## config.mk

```make
export PLATFORM = ihp-sg13g2
export DESIGN_NAME = esm_feeder
export DESIGN_NICKNAME = d
export VERILOG_FILES = /design/src/rtl/esm_pkg.sv /design/src/rtl/esm_feed_fifo.sv /design/src/rtl/esm_feeder.sv
export SDC_FILE = /design/constraint.sdc
export NUM_CORES = 1
export LEC_CHECK = 0
export BUFFER_PORTS_ARGS = -buffer_cell sg13g2_buf_4
export CAP_MARGIN = 10
export CORE_MARGIN = 20
export CORE_UTILIZATION = 62
export DETAILED_ROUTE_END_ITERATION = 10
export PLACE_DENSITY = 0.87
export SLEW_MARGIN = 20
export SYNTH_ARGS = -nofsm -noshare
export SYNTH_HDL_FRONTEND = slang
export SYNTH_SLANG_ARGS = --single-unit
export TNS_END_PERCENT = 30
```

## constraint.sdc

```tcl
create_clock -name clk -period 4.4 [get_ports clk]
set_input_delay 0.22 -clock clk [delete_from_list [all_inputs] [get_ports clk]]
set_output_delay 0.22 -clock clk [all_outputs]
set_load 0.05 [all_outputs]
```

## src/rtl/esm_pkg.sv

```systemverilog
// Shared constants for the ESM feeder: RV32I opcodes, the bubble word and the
// opcode decode table that yields the RegWrite/ALUSrc controls.
package esm_pkg;

  localparam int INSTR_W_DEFAULT = 32;

  localparam logic [31:0] BUBBLE = 32'h0000_0000;

  localparam logic [6:0] OPC_OP     = 7'b0110011;
  localparam logic [6:0] OPC_OP_IMM = 7'b0010011;
  localparam logic [6:0] OPC_LOAD   = 7'b0000011;
  localparam logic [6:0] OPC_STORE  = 7'b0100011;
  localparam logic [6:0] OPC_BRANCH = 7'b1100011;
  localparam logic [6:0] OPC_JAL    = 7'b1101111;
  localparam logic [6:0] OPC_JALR   = 7'b1100111;
  localparam logic [6:0] OPC_LUI    = 7'b0110111;
  localparam logic [6:0] OPC_AUIPC  = 7'b0010111;

  typedef struct packed {
    logic legal;
    logic reg_write;
    logic alu_src;
  } esm_dec_t;

  function automatic esm_dec_t decode_opcode(input logic [6:0] opc);
    esm_dec_t d;
    d = '{legal: 1'b0, reg_write: 1'b0, alu_src: 1'b0};
    case (opc)
      OPC_OP:     d = '{legal: 1'b1, reg_write: 1'b1, alu_src: 1'b0};
      OPC_OP_IMM: d = '{legal: 1'b1, reg_write: 1'b1, alu_src: 1'b1};
      OPC_LOAD:   d = '{legal: 1'b1, reg_write: 1'b1, alu_src: 1'b1};
      OPC_STORE:  d = '{legal: 1'b1, reg_write: 1'b0, alu_src: 1'b1};
      OPC_BRANCH: d = '{legal: 1'b1, reg_write: 1'b0, alu_src: 1'b0};
      OPC_JAL:    d = '{legal: 1'b1, reg_write: 1'b1, alu_src: 1'b0};
      OPC_JALR:   d = '{legal: 1'b1, reg_write: 1'b1, alu_src: 1'b1};
      OPC_LUI:    d = '{legal: 1'b1, reg_write: 1'b1, alu_src: 1'b1};
      OPC_AUIPC:  d = '{legal: 1'b1, reg_write: 1'b1, alu_src: 1'b1};
      default:    d = '{legal: 1'b0, reg_write: 1'b0, alu_src: 1'b0};
    endcase
    return d;
  endfunction

endpackage

```

## src/rtl/esm_feed_fifo.sv

```systemverilog
// Synchronous FIFO holding instruction words plus their end-of-stream flag.
// Pushes while full and pops while empty are ignored.
module esm_feed_fifo
  import esm_pkg::*;
#(
  parameter int W     = INSTR_W_DEFAULT,
  parameter int DEPTH = 4
) (
  input  logic                       clk,
  input  logic                       rst,
  input  logic                       push,
  input  logic [W-1:0]               push_data,
  input  logic                       push_last,
  input  logic                       pop,
  output logic [W-1:0]               head_data,
  output logic                       head_last,
  output logic [$clog2(DEPTH):0]     count,
  output logic                       full,
  output logic                       empty
);

  localparam int AW = $clog2(DEPTH);
  localparam int CW = AW + 1;

  logic [W:0]    mem_r [DEPTH];
  logic [AW-1:0] wr_ptr_r;
  logic [AW-1:0] rd_ptr_r;
  logic [CW-1:0] count_r;
  logic          push_en_s;
  logic          pop_en_s;

  assign full      = (count_r == CW'(DEPTH));
  assign empty     = (count_r == {CW{1'b0}});
  assign push_en_s = push && !full;
  assign pop_en_s  = pop && !empty;
  assign head_data = mem_r[rd_ptr_r][W-1:0];
  assign head_last = mem_r[rd_ptr_r][W];
  assign count     = count_r;

  // Storage and pointers; pointers wrap naturally because DEPTH is a power of two.
  always_ff @(posedge clk or negedge rst) begin
    if (!rst) begin
      for (int i = 0; i < DEPTH; i++) begin
        mem_r[i] <= {(W+1){1'b0}};
      end
      wr_ptr_r <= {AW{1'b0}};
      rd_ptr_r <= {AW{1'b0}};
      count_r  <= {CW{1'b0}};
    end else begin
      if (push_en_s) begin
        mem_r[wr_ptr_r] <= {push_last, push_data};
        wr_ptr_r        <= wr_ptr_r + AW'(1);
      end
      if (pop_en_s) begin
        rd_ptr_r <= rd_ptr_r + AW'(1);
      end
      case ({push_en_s, pop_en_s})
        2'b10:   count_r <= count_r + CW'(1);
        2'b01:   count_r <= count_r - CW'(1);
        default: count_r <= count_r;
      endcase
    end
  end

endmodule

```

## src/rtl/esm_feeder.sv

```systemverilog
// ESM feeder: buffers fetched RV32I words and issues one decoded word per clock.
// Optional macro ESM_FEED_X0_SUPPRESS_EN clears RegWrite for writes to x0.
module esm_feeder
  import esm_pkg::*;
#(
  parameter int Instruction_word_size = INSTR_W_DEFAULT,
  parameter int DEPTH                 = 4,
  parameter int ICNT_W                = 8
) (
  input  logic                             clk,
  input  logic                             rst,
  input  logic                             in_valid,
  input  logic [Instruction_word_size-1:0] in_instr,
  input  logic                             in_last,
  output logic                             in_ready,
  input  logic                             hold,
  output logic [Instruction_word_size-1:0] Instr_out,
  output logic                             RegWrite,
  output logic                             ALUSrc,
  output logic [$clog2(DEPTH):0]           fifo_count,
  output logic [ICNT_W-1:0]                illegal_cnt,
  output logic                             stream_done
);

  localparam int IW = Instruction_word_size;

  logic [IW-1:0] head_data_s;
  logic          head_last_s;
  logic          full_s;
  logic          empty_s;
  logic          push_s;
  logic          pop_s;
  esm_dec_t      dec_s;
  logic          reg_write_s;
  logic          zero_s;
  logic          issue_s;
  logic          drop_s;

  // Ready depends only on occupancy so fetch never sees a combinational path from hold.
  assign in_ready = !full_s;
  assign push_s   = in_valid && in_ready;
  assign pop_s    = !empty_s && !hold;

  esm_feed_fifo #(
    .W     (IW),
    .DEPTH (DEPTH)
  ) u_fifo (
    .clk       (clk),
    .rst       (rst),
    .push      (push_s),
    .push_data (in_instr),
    .push_last (in_last),
    .pop       (pop_s),
    .head_data (head_data_s),
    .head_last (head_last_s),
    .count     (fifo_count),
    .full      (full_s),
    .empty     (empty_s)
  );

  // Decode the FIFO head and classify it as issued, dropped (illegal) or a zero bubble.
  always_comb begin
    dec_s       = decode_opcode(head_data_s[6:0]);
    reg_write_s = dec_s.reg_write;
`ifdef ESM_FEED_X0_SUPPRESS_EN
    if (head_data_s[11:7] == 5'd0) begin
      reg_write_s = 1'b0;
    end else begin
      reg_write_s = dec_s.reg_write;
    end
`endif
    zero_s  = (head_data_s == IW'(BUBBLE));
    issue_s = pop_s && dec_s.legal && !zero_s;
    drop_s  = pop_s && !dec_s.legal && !zero_s;
  end

  // Output registers, illegal counter and sticky end-of-stream flag.
  always_ff @(posedge clk or negedge rst) begin
    if (!rst) begin
      Instr_out   <= IW'(BUBBLE);
      RegWrite    <= 1'b0;
      ALUSrc      <= 1'b0;
      illegal_cnt <= {ICNT_W{1'b0}};
      stream_done <= 1'b0;
    end else begin
      if (issue_s) begin
        Instr_out <= head_data_s;
        RegWrite  <= reg_write_s;
        ALUSrc    <= dec_s.alu_src;
      end else begin
        Instr_out <= IW'(BUBBLE);
        RegWrite  <= 1'b0;
        ALUSrc    <= 1'b0;
      end
      if (drop_s && (illegal_cnt != {ICNT_W{1'b1}})) begin
        illegal_cnt <= illegal_cnt + ICNT_W'(1);
      end else begin
        illegal_cnt <= illegal_cnt;
      end
      if (pop_s && head_last_s) begin
        stream_done <= 1'b1;
      end else begin
        stream_done <= stream_done;
      end
    end
  end

endmodule

```

After elaboration in Yosys (flattened, before gate mapping):

Index checks and enable logic that the tools add are counted.
W data, S select, Z words.

* bits in registers: 182
* input bits: 37
* output and inout bits: 47
* word-level logic and storage cells: 67

* add/subtract/negate cells: 5
* $lt $le $gt $ge: 3
* equal/unequal tests: 13
* mux-type cells: 11
* bitwise logic cells: 2
* reductions and logical operators: 21

Operator list (number)
* $bwmux W132: 1
* $mux W33: 3
* $bmux W33 S2: 1
* $demux W33 S2: 1
* $logic_not A32 Y1: 1
* $mux W32: 1
* $eq A7 B6 Y1 const B: 3
* $eq A7 B7 Y1 const B: 3
* $eq A7 B5 Y1 const B: 2
* $pmux W3 S4: 1
* $logic_and A1 B1 Y1: 11
* $add A8 B1 Y8 const B: 1
* $ne A8 B8 Y1 const B: 1
* $eq A7 B2 Y1 const B: 1
* $ge A3 B3 Y1 const B: 2
* $not A2 Y3: 2
* $pmux W3 S2: 1
* $logic_not A1 Y1: 5
* $reduce_or A5 Y1: 1
* $add A2 B1 Y2 const B: 2
* $add A3 B1 Y3 const B: 1
* $eq A3 B3 Y1 const B: 1
* $logic_not A3 Y1: 1
* $lt A3 B1 Y1 const B: 1
* 6 further kinds: 7

Logic depth before layout (Yosys ltp):

Gate-level depths: netlist of the first run.

* depth after elaboration: 11
* gate-level depth with buffers: 10
* mapped depth without buffers: 6

Modules after synthesis:

Synthesis of the first run repeated with hierarchy kept, for this count alone.

* cell total of the unflattened synthesis: 509
* area, all modules: 14680.3 µm²

By module, submodules not included
* esm_feed_fifo: instances 1, cells an instance 372, area an instance 11650.3 µm², seq. area each 6809.4 µm²
* esm_feeder: instances 1, cells an instance 137, area an instance 3030.0 µm², seq. area each 2057.5 µm²

Worst setup path after synthesis of the first run:

No wires, ideal clock.

* kind: reg2reg
* start: register u_fifo.count_r[0] (netlist: u_fifo.count[0])
* end: register u_fifo.mem_r[78] (netlist bit)
* setup time: 122 ps
* arrival: 1587 ps
* required time: 4278 ps
* path slack: 2692 ps
* stages on the path, launching flop included: 11
* buffers on the path: 4
* path through: dfrbpq_1 buf_2 nor2_1 nand2_1 and2_1 buf_1 nand2_1 or2_1 buf_4 buf_2 mux2_1

* cells in the longest elaborated chain, start to end: 4

Ends and longest elaborated chain
* start, declared: RTL line esm_feed_fifo.sv:28 `logic [CW-1:0] count_r;`
* start signal, assigned: RTL line esm_feed_fifo.sv:48 `count_r <= {CW{1'b0}};`
* start signal, assigned: RTL line esm_feed_fifo.sv:58 `2'b10: count_r <= count_r + CW'(1);`
* start signal, assigned: RTL line esm_feed_fifo.sv:59 `2'b01: count_r <= count_r - CW'(1);`
* $eq A3 B3 Y1 *: RTL line esm_feed_fifo.sv:32 `assign full = (count_r == CW'(DEPTH));`
* $logic_not A1 Y1 *: RTL line esm_feeder.sv:40 `assign in_ready = !full_s;`
* via in_ready: RTL line esm_feeder.sv:15 `output logic in_ready,`
* $logic_and A1 B1 Y1: RTL line esm_feeder.sv:41 `assign push_s = in_valid && in_ready;`
* $logic_and A1 B1 Y1 *: RTL line esm_feed_fifo.sv:34 `assign push_en_s = push && !full;`
* end signal, assigned by index: RTL line esm_feed_fifo.sv:44 `mem_r[i] <= {(W+1){1'b0}};`
* end signal, assigned by index: RTL line esm_feed_fifo.sv:51 `mem_r[wr_ptr_r] <= {push_last, push_data};`
* end, declared: RTL line esm_feed_fifo.sv:25 `logic [W:0] mem_r [DEPTH];`

Mark *: on every way through the listed nets, which the timed path passes. The rest lies on a longest branch.
A chain may end at the register's enable or synchronous reset.

Worst setup path after layout of the first run:

* start: register u_fifo.rd_ptr_r[0]
* end: register illegal_cnt[1]

* cells in the longest elaborated chain, start to end: 11
* elaborated cells on any way between the ends: 22
* those cells by class: eq/ne (9); mux (4); bitwise (1); reduce/logical (8)

Ends and longest elaborated chain
* start, declared: RTL line esm_feed_fifo.sv:27 `logic [AW-1:0] rd_ptr_r;`
* start signal, assigned: RTL line esm_feed_fifo.sv:47 `rd_ptr_r <= {AW{1'b0}};`
* start signal, assigned: RTL line esm_feed_fifo.sv:55 `rd_ptr_r <= rd_ptr_r + AW'(1);`
* $not A2 Y3 (implied by the code) *: RTL line esm_feed_fifo.sv:36 `assign head_data = mem_r[rd_ptr_r][W-1:0];`
* $bmux W33 S2 *: RTL line esm_feed_fifo.sv:36
* $mux W33 (implied by the code) * (2 in a row): RTL line esm_feed_fifo.sv:36
* $eq A7 B5 Y1 (tied with other cells): RTL line esm_pkg.sv:28 `case (opc)`
* $reduce_or A5 Y1 (no line) or $reduce_or A2 Y1 (tied branches)
* $pmux W3 S4: RTL line esm_pkg.sv:28
* $logic_not A1 Y1: RTL line esm_feeder.sv:74 `drop_s = pop_s && !dec_s.legal && !zero_s;`
* $logic_and A1 B1 Y1: RTL line esm_feeder.sv:74
* $logic_and A1 B1 Y1 *: RTL line esm_feeder.sv:74
* $logic_and A1 B1 Y1 *: RTL line esm_feeder.sv:95 `if (drop_s && (illegal_cnt != {ICNT_W{1'b1}})) begin`
* end signal, assigned: RTL line esm_feeder.sv:83 `illegal_cnt <= {ICNT_W{1'b0}};`
* end signal, assigned: RTL line esm_feeder.sv:96 `illegal_cnt <= illegal_cnt + ICNT_W'(1);`
* end signal, assigned: RTL line esm_feeder.sv:98 `illegal_cnt <= illegal_cnt;`
* end, declared: RTL line esm_feeder.sv:21 `output logic [ICNT_W-1:0] illegal_cnt,`

Mark *: on every way between the ends. The rest lies on a longest branch, timed or not. The select of a mux whose other input is x is not followed.

==> out/results.ini, run 1 <==
[floorplanning]
die_x_um=191
dieArea_sq_um=36700
coreArea_sq_um=22300
start_util=0.638
taps=0
io_pins=84
die_h_um=191
num_rows=39

[clock_tree]
cts.sinks=181
cts_root_buf=buf_8
clock_latency_ps=370
cts_setup_buffers=0
cts_buffers=49
hold_buffers=0
cts_resized=0
cts_tree=built
clk_pin_slew_worst_paths_ps=30
clockBufferDepth=3
ctsHtreeMaxLevel=5

[synthesis]
synth_nets=534
synth_area_leaders=dfrbpq_1 62%, mux2_1 17%, mux4_1 8.8%, and2_1 2.0%, buf_8 1.0%
synth_mux_area_frac=0.258
synth_comb_area_leader=multiplexers
ys.warnings.count=1
syn_avg_cell_area_sq_um=28.6
synth_top_cell_by_area=dfrbpq_1
synth-seq-cells=181
synth_compound_area_frac=0.00702
syn_inst=497
yosys.area_share.simple=0.0602
synth_cell_type_count=31
ys_seq_area_frac=0.623
syn_area_sq_um=14200
yosys.area.top_type_share=0.623
synth-xor-area-share=0.0133

[power_and_ir_drop]
internal_power_mw=5.28
comb_power_share=0.254
swShare=0.229
p_leak_nw=502
p_clk_frac=0.234
power_density_nw_per_um2=405
peakVddDrop_mv=4.59
p_sw_mw=1.57
pwr-share-seq=0.512

[timing]
fin_tns_setup_ps=0
timing.hold.ws_ps=52.6
drv_fanout=1
skew_ps=4.81
finalHoldViolCount=0
slew_headroom=0.821
timing.final.crit_share=0.586
fmax_ghz=0.388
min_period_ps=2580
report.final.slew_viol_count=0
worst_slew_pin_slew_ps=450
rsz0062_at_grt=false
finalSetupViolations=0
setup_slack_ps=1820

[drt]
vias=4629
first_iter_violations=190
avgRoutedWirePerCell_um=36.3
totalWireLength_mm=24.2
routed_via_density=6.94
postRouteAntennaNets=0
dr.pass1.iters=4
drc=0

[place]
portBuffers=83
gp_congestion=0.521
dpl_cell_area_sq_um=15300
place_ws_ps=1840
place_hpwl_mm=17.8

[global_routing]
antenna_found_initial=0
grt_start_max_net_pins=17
grt_pass1_wl_mm=37.9
track_usage=0.0908
grt_pass1_vias=5070
grt_overflow=0

[worst_setup_path]
r2r-start=u_fifo.rd_ptr_r[0]$_DFFE_PN0P_
worstPathRequired_ps=4640
criticalPathCategory=flop to flop
r2r-end=illegal_cnt[1]$_DFFE_PN0P_
crit_fanout=8
worstPathArrival_ps=2820
endpoint=illegal_cnt[1]$_DFFE_PN0P_
cp-start-kind=flop
worstSetupStartpoint=u_fifo.rd_ptr_r[0]$_DFFE_PN0P_
rr_worst_depth=8
rrSetupSlack_ps=1820
end_kind=flop

[layout]
layout-drive-gt1-share=0.204
final_nets=695
finalInstanceArea_sq_um=16900
n_antenna_cell=0
area_growth_pct=18.9

[worst_hold_path]
hp-class=input pin to flop

[run]
maxCapViolCount=0

[outcome]
violations=max-fanout violations
status=finished with violations

[cell usage after synthesis (all sizes together)]
library cell  instances
nand3                 7
dfrbpq              181
xnor2                 6
a21o                  1
and4                  2
a21oi                 5
nand3b                2
nand2                11
buf                  32
nand2b                5
nor2b                 1
nor2                  4
o21ai                 4
nor3                  5
or2                   2
mux2                133
inv                   6
nand4                 4
nor4                 12
xor2                  7
and3                  2
and2                 32
mux4                 33
[how the worst min path moves through the flow]
stage,from,end,depth (start not counted)
after global routing,in_instr[14],u_fifo.mem_r[80]$_DFFE_PN0P_,2
after CTS,in_instr[21],u_fifo.mem_r[21]$_DFFE_PN0P_,2
after global placement,stream_done$_DFFE_PN0P_,stream_done$_DFFE_PN0P_,1
after detailed placement,illegal_cnt[2]$_DFFE_PN0P_,illegal_cnt[2]$_DFFE_PN0P_,1
final,in_instr[14],u_fifo.mem_r[47]$_DFFE_PN0P_,2
after floorplan,u_fifo.wr_ptr_r[0]$_DFFE_PN0P_,u_fifo.wr_ptr_r[0]$_DFFE_PN0P_,1
[logic make-up after synthesis]
logic type | count (synthesis)
flops | 181
simple gates | 89
compound gates | 10
mux | 166
xor+xnor | 13
buf+inv | 38
[critical path, cell delays in order (launching register included)]
cell      delay [ps]
dfrbpq_1         400
buf_1            390
buf_1            410
mux4_1           350
nor4_1           200
nand4_1          240
nor2_2           240
nor4_1           110
xor2_1           110
[flip-flops by register name, summed over array words and instances, names as in the netlist]
name and cells:
u_fifo.mem_r 132, Instr_out 31, illegal_cnt 8, u_fifo.count 3, u_fifo.rd_ptr_r 2, u_fifo.wr_ptr_r 2, ALUSrc 1, RegWrite 1
stream_done 1
[area by class of cell]
type	instances	area (sq um)
flip-flops and latches	181	8870
fillers	777	5380
multi-input cells	278	4820
repair buffers	142	1630
clock buffers	49	1500
clock inverters	11	59.9
inverters	6	32.7
[power by group through the flow]
stage / Combinational, mW / Sequential [mW] / Clock, mW
floorplan: 1.33 / 3.52 / 0
global placement: 1.66 / 3.49 / 0
detailed placement: 1.72 / 3.52 / 0
CTS: 1.74 / 3.51 / 1.61
global route: 1.85 / 3.56 / 1.68
finish: 1.74 / 3.50 / 1.60
[cell usage in the layout, fill, tap and decap left out, types with 2 or more instances in the layout]
master | Yosys | layout
xor2_1 | 7 | 7
buf_16 | 3 | 16
nor2_1 | 3 | 3
nand4_1 | 4 | 4
mux2_1 | 133 | 133
a21oi_1 | 4 | 4
nand2_1 | 11 | 11
o21ai_1 | 4 | 4
and4_1 | 2 | 2
nor4_1 | 11 | 11
buf_8 | 6 | 33
xnor2_1 | 6 | 6
or2_1 | 2 | 2
nor3_1 | 4 | 4
buf_1 | 3 | 59
buf_4 | 5 | 83
nand2b_1 | 5 | 5
and3_1 | 2 | 2
and2_1 | 32 | 32
nand3_1 | 7 | 7
mux4_1 | 33 | 33
inv_1 | 6 | 17
nand3b_1 | 2 | 2
dfrbpq_1 | 181 | 181
[metrics by stage]
stage | utilization | std cells | total power [mW]
2_1_floorplan | - | 497 | 4.85
3_5_place_dp | 0.689 | 607 | 5.24
4_1_cts | 0.759 | 667 | 6.86
6_report | 0.759 | 667 | 6.84
3_3_place_gp | 0.689 | 607 | 5.15
5_1_grt | 0.759 | 667 | 7.08
[routing by layer]
| layer | GRT usage | routed length [um] | vias up |
|---|---|---|---|
| Metal2 | 0.238 | 13300 | 2209 |
| Metal3 | 0.136 | 10200 | 105 |
| Metal5 | 0 | 0 | - |
| Metal1 | - | - | 2315 |
| Metal4 | 0.00160 | 724 | 0 |
No activity file was read; power rests on OpenSTA's default activity.
==> run 2, diff against run 1 <==
CORE_UTILIZATION = 58   (was 62)
PLACE_DENSITY = 0.82   (was 0.87)
clock period = 2.62 ns   (was 4.4 ns; I/O delays follow)
==> out/results.ini, run 2 (synthesized netlist as in run 1, its figures left out) <==
[floorplanning]
io_pins=84
die_h_um=197
dieArea_sq_um=38600
coreArea_sq_um=23600
start_util=0.603
taps=0
die_x_um=197
num_rows=40

[clock_tree]
clock_latency_ps=370
cts.sinks=181
cts_tree=built
clockBufferDepth=3
cts_setup_buffers=0
cts_root_buf=buf_8
ctsHtreeMaxLevel=5
clk_pin_slew_worst_paths_ps=30
cts_buffers=49

[place]
place_ws_ps=551
gp_congestion=0.518
dpl_cell_area_sq_um=15400
portBuffers=83
place_hpwl_mm=17.7
dp.cells=612

[outcome]
violations=max-fanout violations
status=finished with violations

[drt]
dr.pass1.iters=4
vias=4713
postRouteAntennaNets=0
avgRoutedWirePerCell_um=35.3
drc=0
first_iter_violations=280
totalWireLength_mm=25.0
routed_via_density=6.67

[power_and_ir_drop]
p_leak_nw=554
power_density_nw_per_um2=660
power_mw=11.6
peakVddDrop_mv=6.17

[worst_setup_path]
critPathMaxStageDelay_ps=370
end_kind=flop
path_cells=buf_2 > mux4_1 > nor2b_1 > nand3_1 > a21oi_2 > buf_1 > buf_1 > and2_1
crit_fanout=8
worstPathRequired_ps=2870
criticalPathCategory=flop to flop
r2r-start=u_fifo.rd_ptr_r[0]$_DFFE_PN0P_
rrSetupSlack_ps=510
crit_slowest_cell=dfrbpq_1
crit_path_frequent_cell=buf_1
cp-start-kind=flop
worstSetupStartpoint=u_fifo.rd_ptr_r[0]$_DFFE_PN0P_
worstPathArrival_ps=2360

[timing]
fmax_ghz=0.475
report.final.slew_viol_count=0
timing.hold.ws_ps=18.3
finalHoldViolCount=0
fin_tns_setup_ps=0
skew_ps=8.11
finalSetupViolations=0
worst_slew_pin_slew_ps=663
min_period_ps=2110
drv_fanout=1
timing.final.crit_share=0.804
slew_headroom=0.736
setup_slack_ps=513
rsz0062_at_grt=false

[layout]
reg.largest.list=u_fifo.mem_r x132, Instr_out x31, illegal_cnt x8
layout-drive-gt1-share=0.202
finalInstanceArea_sq_um=17600
layout.cells.non_filler=707
final_util=0.745
final_nets=735
mostFrequentLayoutCell=dfrbpq_1
top_register=u_fifo.mem_r
area_growth_pct=23.5
nFillCells=848
n_antenna_cell=0
largest_register_ff_count=132
most-common-layout-cells=181 x dfrbpq_1, 133 x mux2_1, 83 x buf_4

[worst_hold_path]
hp-class=input pin to flop
worstHoldStart=hold

[global_routing]
grt_start_max_net_pins=17
antenna_found_initial=0
grt_pass1_wl_mm=38.5
track_usage=0.0874
grt_pass1_vias=5184
grt_overflow=0

[run]
maxCapViolCount=0

run 2: cell count changes in the layout (fill, tap and decap cells not counted):
cell	change
buf_1	-2
dlygate4sd3_1	+35
buf_2	+5
buf_8	+2
run 2: cell type report:
class	instances	area, sq um	share of cell area
Clock inverter	11	59.9	0.00341
Multi-Input combinational cell	278	4820	0.274
Clock buffer	49	1500	0.0856
Sequential cell	181	8870	0.505
Timing Repair Buffer	182	2280	0.130
Inverter	6	32.7	0.00186
run 2: what timing repair did:
action / 4_1_cts / 5_1_grt
hold endpoints to repair: 134 / 0
gates resized for setup: 0 / 0
hold buffers: 35 / 0
run 2: where the power goes:
group | switching (mW) | internal, mW
logic | 1.31 | 1.71
registers | 0.498 | 5.39
clock network | 0.871 | 1.82
total | 2.68 | 8.92
run 2: metal layers:
metal / global-route usage / vias to the layer above / wire [um] / share of wire
Metal3: 0.131 / 61 / 10400 / 0.42
Metal1: - / 2397 / - / -
Metal4: 0 / 0 / 347 / 0.014
Metal5: 0 / - / 0 / 0
Metal2: 0.230 / 2255 / 14200 / 0.57
run 2: critical path, delay by kind of cell (launching register included):
kind            cells  cell delay (ps)
compound gates      1              150
buf+inv             3              680
flops               1              370
mux                 1              370
simple gates        3              420
run 2: worst paths after layout:
path | to | depth (start not counted)
setup reg to reg | Instr_out[24]$_DFF_PN0_ | 8
hold / removal | u_fifo.count[1]$_DFFE_PN0P_ | 4
min in group asynchronous | u_fifo.mem_r[24]$_DFFE_PN0P_ | 2
hold reg to reg | stream_done$_DFFE_PN0P_ | 1
setup / recovery | Instr_out[24]$_DFF_PN0_ | 8
max in group asynchronous | u_fifo.mem_r[119]$_DFFE_PN0P_ | 5
==> run 3, diff against run 2 <==
CORE_UTILIZATION = 52   (was 58)
PLACE_DENSITY = 0.77   (was 0.82)
clock period = 1.7 ns   (was 2.62 ns; I/O delays follow)
==> out/results.ini, run 3 (synthesized netlist as in run 1, its figures left out) <==
[layout]
most-common-layout-cells=180 x dfrbpq_1, 133 x mux2_1, 87 x buf_4
finalInstanceArea_sq_um=18100
top_register=u_fifo.mem_r
area_growth_pct=27.1
largest_register_ff_count=132
layout-drive-gt1-share=0.244
final_nets=759
layout.cells.non_filler=731
reg.largest.list=u_fifo.mem_r x132, Instr_out x31, illegal_cnt x8
mostFrequentLayoutCell=dfrbpq_1
n_antenna_cell=0
nFillCells=1098

[floorplanning]
taps=0
start_util=0.530
die_h_um=205
die_x_um=205
coreArea_sq_um=26800
num_rows=43
dieArea_sq_um=42200
io_pins=84

[timing]
fmax_ghz=0.618
timing.final.crit_share=0.952
report.final.slew_viol_count=0
slew_headroom=0.870
rsz0062_at_grt=false
finalSetupViolations=0
timing.hold.ws_ps=287
worst_slew_pin_slew_ps=327
finalHoldViolCount=0
skew_ps=7.21
setup_slack_ps=81.1
drv_fanout=1
min_period_ps=1620

[drt]
routed_via_density=6.49
vias=4743
dr.pass1.iters=4
first_iter_violations=202
avgRoutedWirePerCell_um=32.7
drc=0
postRouteAntennaNets=0
totalWireLength_mm=23.9

[clock_tree]
clk_pin_slew_worst_paths_ps=30
clock_latency_ps=370
cts_root_buf=buf_8
clockBufferDepth=3
cts.sinks=181
ctsHtreeMaxLevel=5
cts_tree=built
cts_buffers=49

[global_routing]
use_metal2=0.188
grt_start_max_net_pins=17
grt.busiest_layer=Metal2
antenna_found_initial=0
track_usage=0.0766
grt_pass1_vias=5230
use_metal3=0.126
grt_overflow=0
grt_pass1_wl_mm=36.7
metal4_usage=0.000320

[outcome]
status=finished with violations
violations=max-fanout violations

[worst_setup_path]
crit_fanout=8
criticalPathCategory=flop to flop
crit_slowest_cell=mux4_1
worstPathArrival_ps=1860
cp-start-kind=flop
path_cells=buf_8 > buf_2 > mux4_1 > and2_1 > nand4_1 > nand3_1 > buf_4 > nor4_1 > xor2_1
worstPathRequired_ps=1950
end_kind=flop
critPathMaxStageDelay_ps=240

[place]
dp.cells=632
dpl_cell_area_sq_um=15800
place_ws_ps=-79.6
place_hpwl_mm=17.8
gp_congestion=0.513
portBuffers=83

[run]
maxCapViolCount=0

[power_and_ir_drop]
power_density_nw_per_um2=1000
peakVddDrop_mv=12.5
p_leak_nw=728
power_mw=18.1

[worst_hold_path]
hp-class=flop to flop

run 3: changes by cell type in the layout (fill, tap and decap cells not counted), moves of 4 or more:
cell    change
buf_2      +10
buf_4       +4
nor4_1      -5
buf_1       -5
nor4_2      +5
buf_8      +14
run 3: final timing paths:
kind	startpoint	to	slack [ps]	depth (start not counted)
max	u_fifo.rd_ptr_r[0]$_DFFE_PN0P_	illegal_cnt[1]$_DFFE_PN0P_	80	9
min	stream_done$_DFFE_PN0P_	stream_done$_DFFE_PN0P_	290	1
max reg2reg	u_fifo.rd_ptr_r[0]$_DFFE_PN0P_	illegal_cnt[1]$_DFFE_PN0P_	80	9
min reg2reg	stream_done$_DFFE_PN0P_	stream_done$_DFFE_PN0P_	290	1
max in group asynchronous	rst	u_fifo.mem_r[14]$_DFFE_PN0P_	740	5
min in group asynchronous	rst	u_fifo.mem_r[91]$_DFFE_PN0P_	330	2
run 3: per-layer routing:
metal | vias to the layer above | wire, um
Metal1 | 2450 | -
Metal2 | 2233 | 12600
Metal3 | 60 | 11000
Metal4 | 0 | 320
Metal5 | - | 0
run 3: power by group:
group | switching (mW) | internal [mW] | total, mW
logic | 2.05 | 2.89 | 4.94
registers | 0.718 | 8.30 | 9.02
clock network | 1.32 | 2.81 | 4.13
total | 4.09 | 14.0 | 18.1
run 3: final cells by class:
type	instances	area (sq um)	area share
clock buffer	49	1500	0.0832
multi-input combinational	278	4870	0.270
clock inverter	11	59.9	0.00331
inverter	6	32.7	0.00181
timing repair buffer	206	2740	0.152
sequential	181	8870	0.491
run 3: what timing repair did:
| item | in CTS | in global routing |
|---|---|---|
| endpoints found under the setup margin | 8 | 22 |
| pin swaps | 0 | 2 |
| setup buffers | 0 | 3 |
| gates resized for setup | 4 | 4 |
| hold endpoints to repair | 138 | 0 |
| gates cloned | 0 | 0 |
| hold buffers | 36 | 0 |
run 3: through the flow:
step,utilization,setup TNS (ps)
5_1_grt,0.674,0
3_3_place_gp,0.590,-163
4_1_cts,0.671,0
2_1_floorplan,-,0
3_5_place_dp,0.590,-416
6_report,0.674,0
run 3: worst max-delay path, delay by kind of cell, from the launching register on:
family	cells	cell delay [ps]
DFF	1	230
and+or+nand+nor	4	520
muxes	1	240
xor gates and xnor gates	1	140
buffers and inverters	3	350
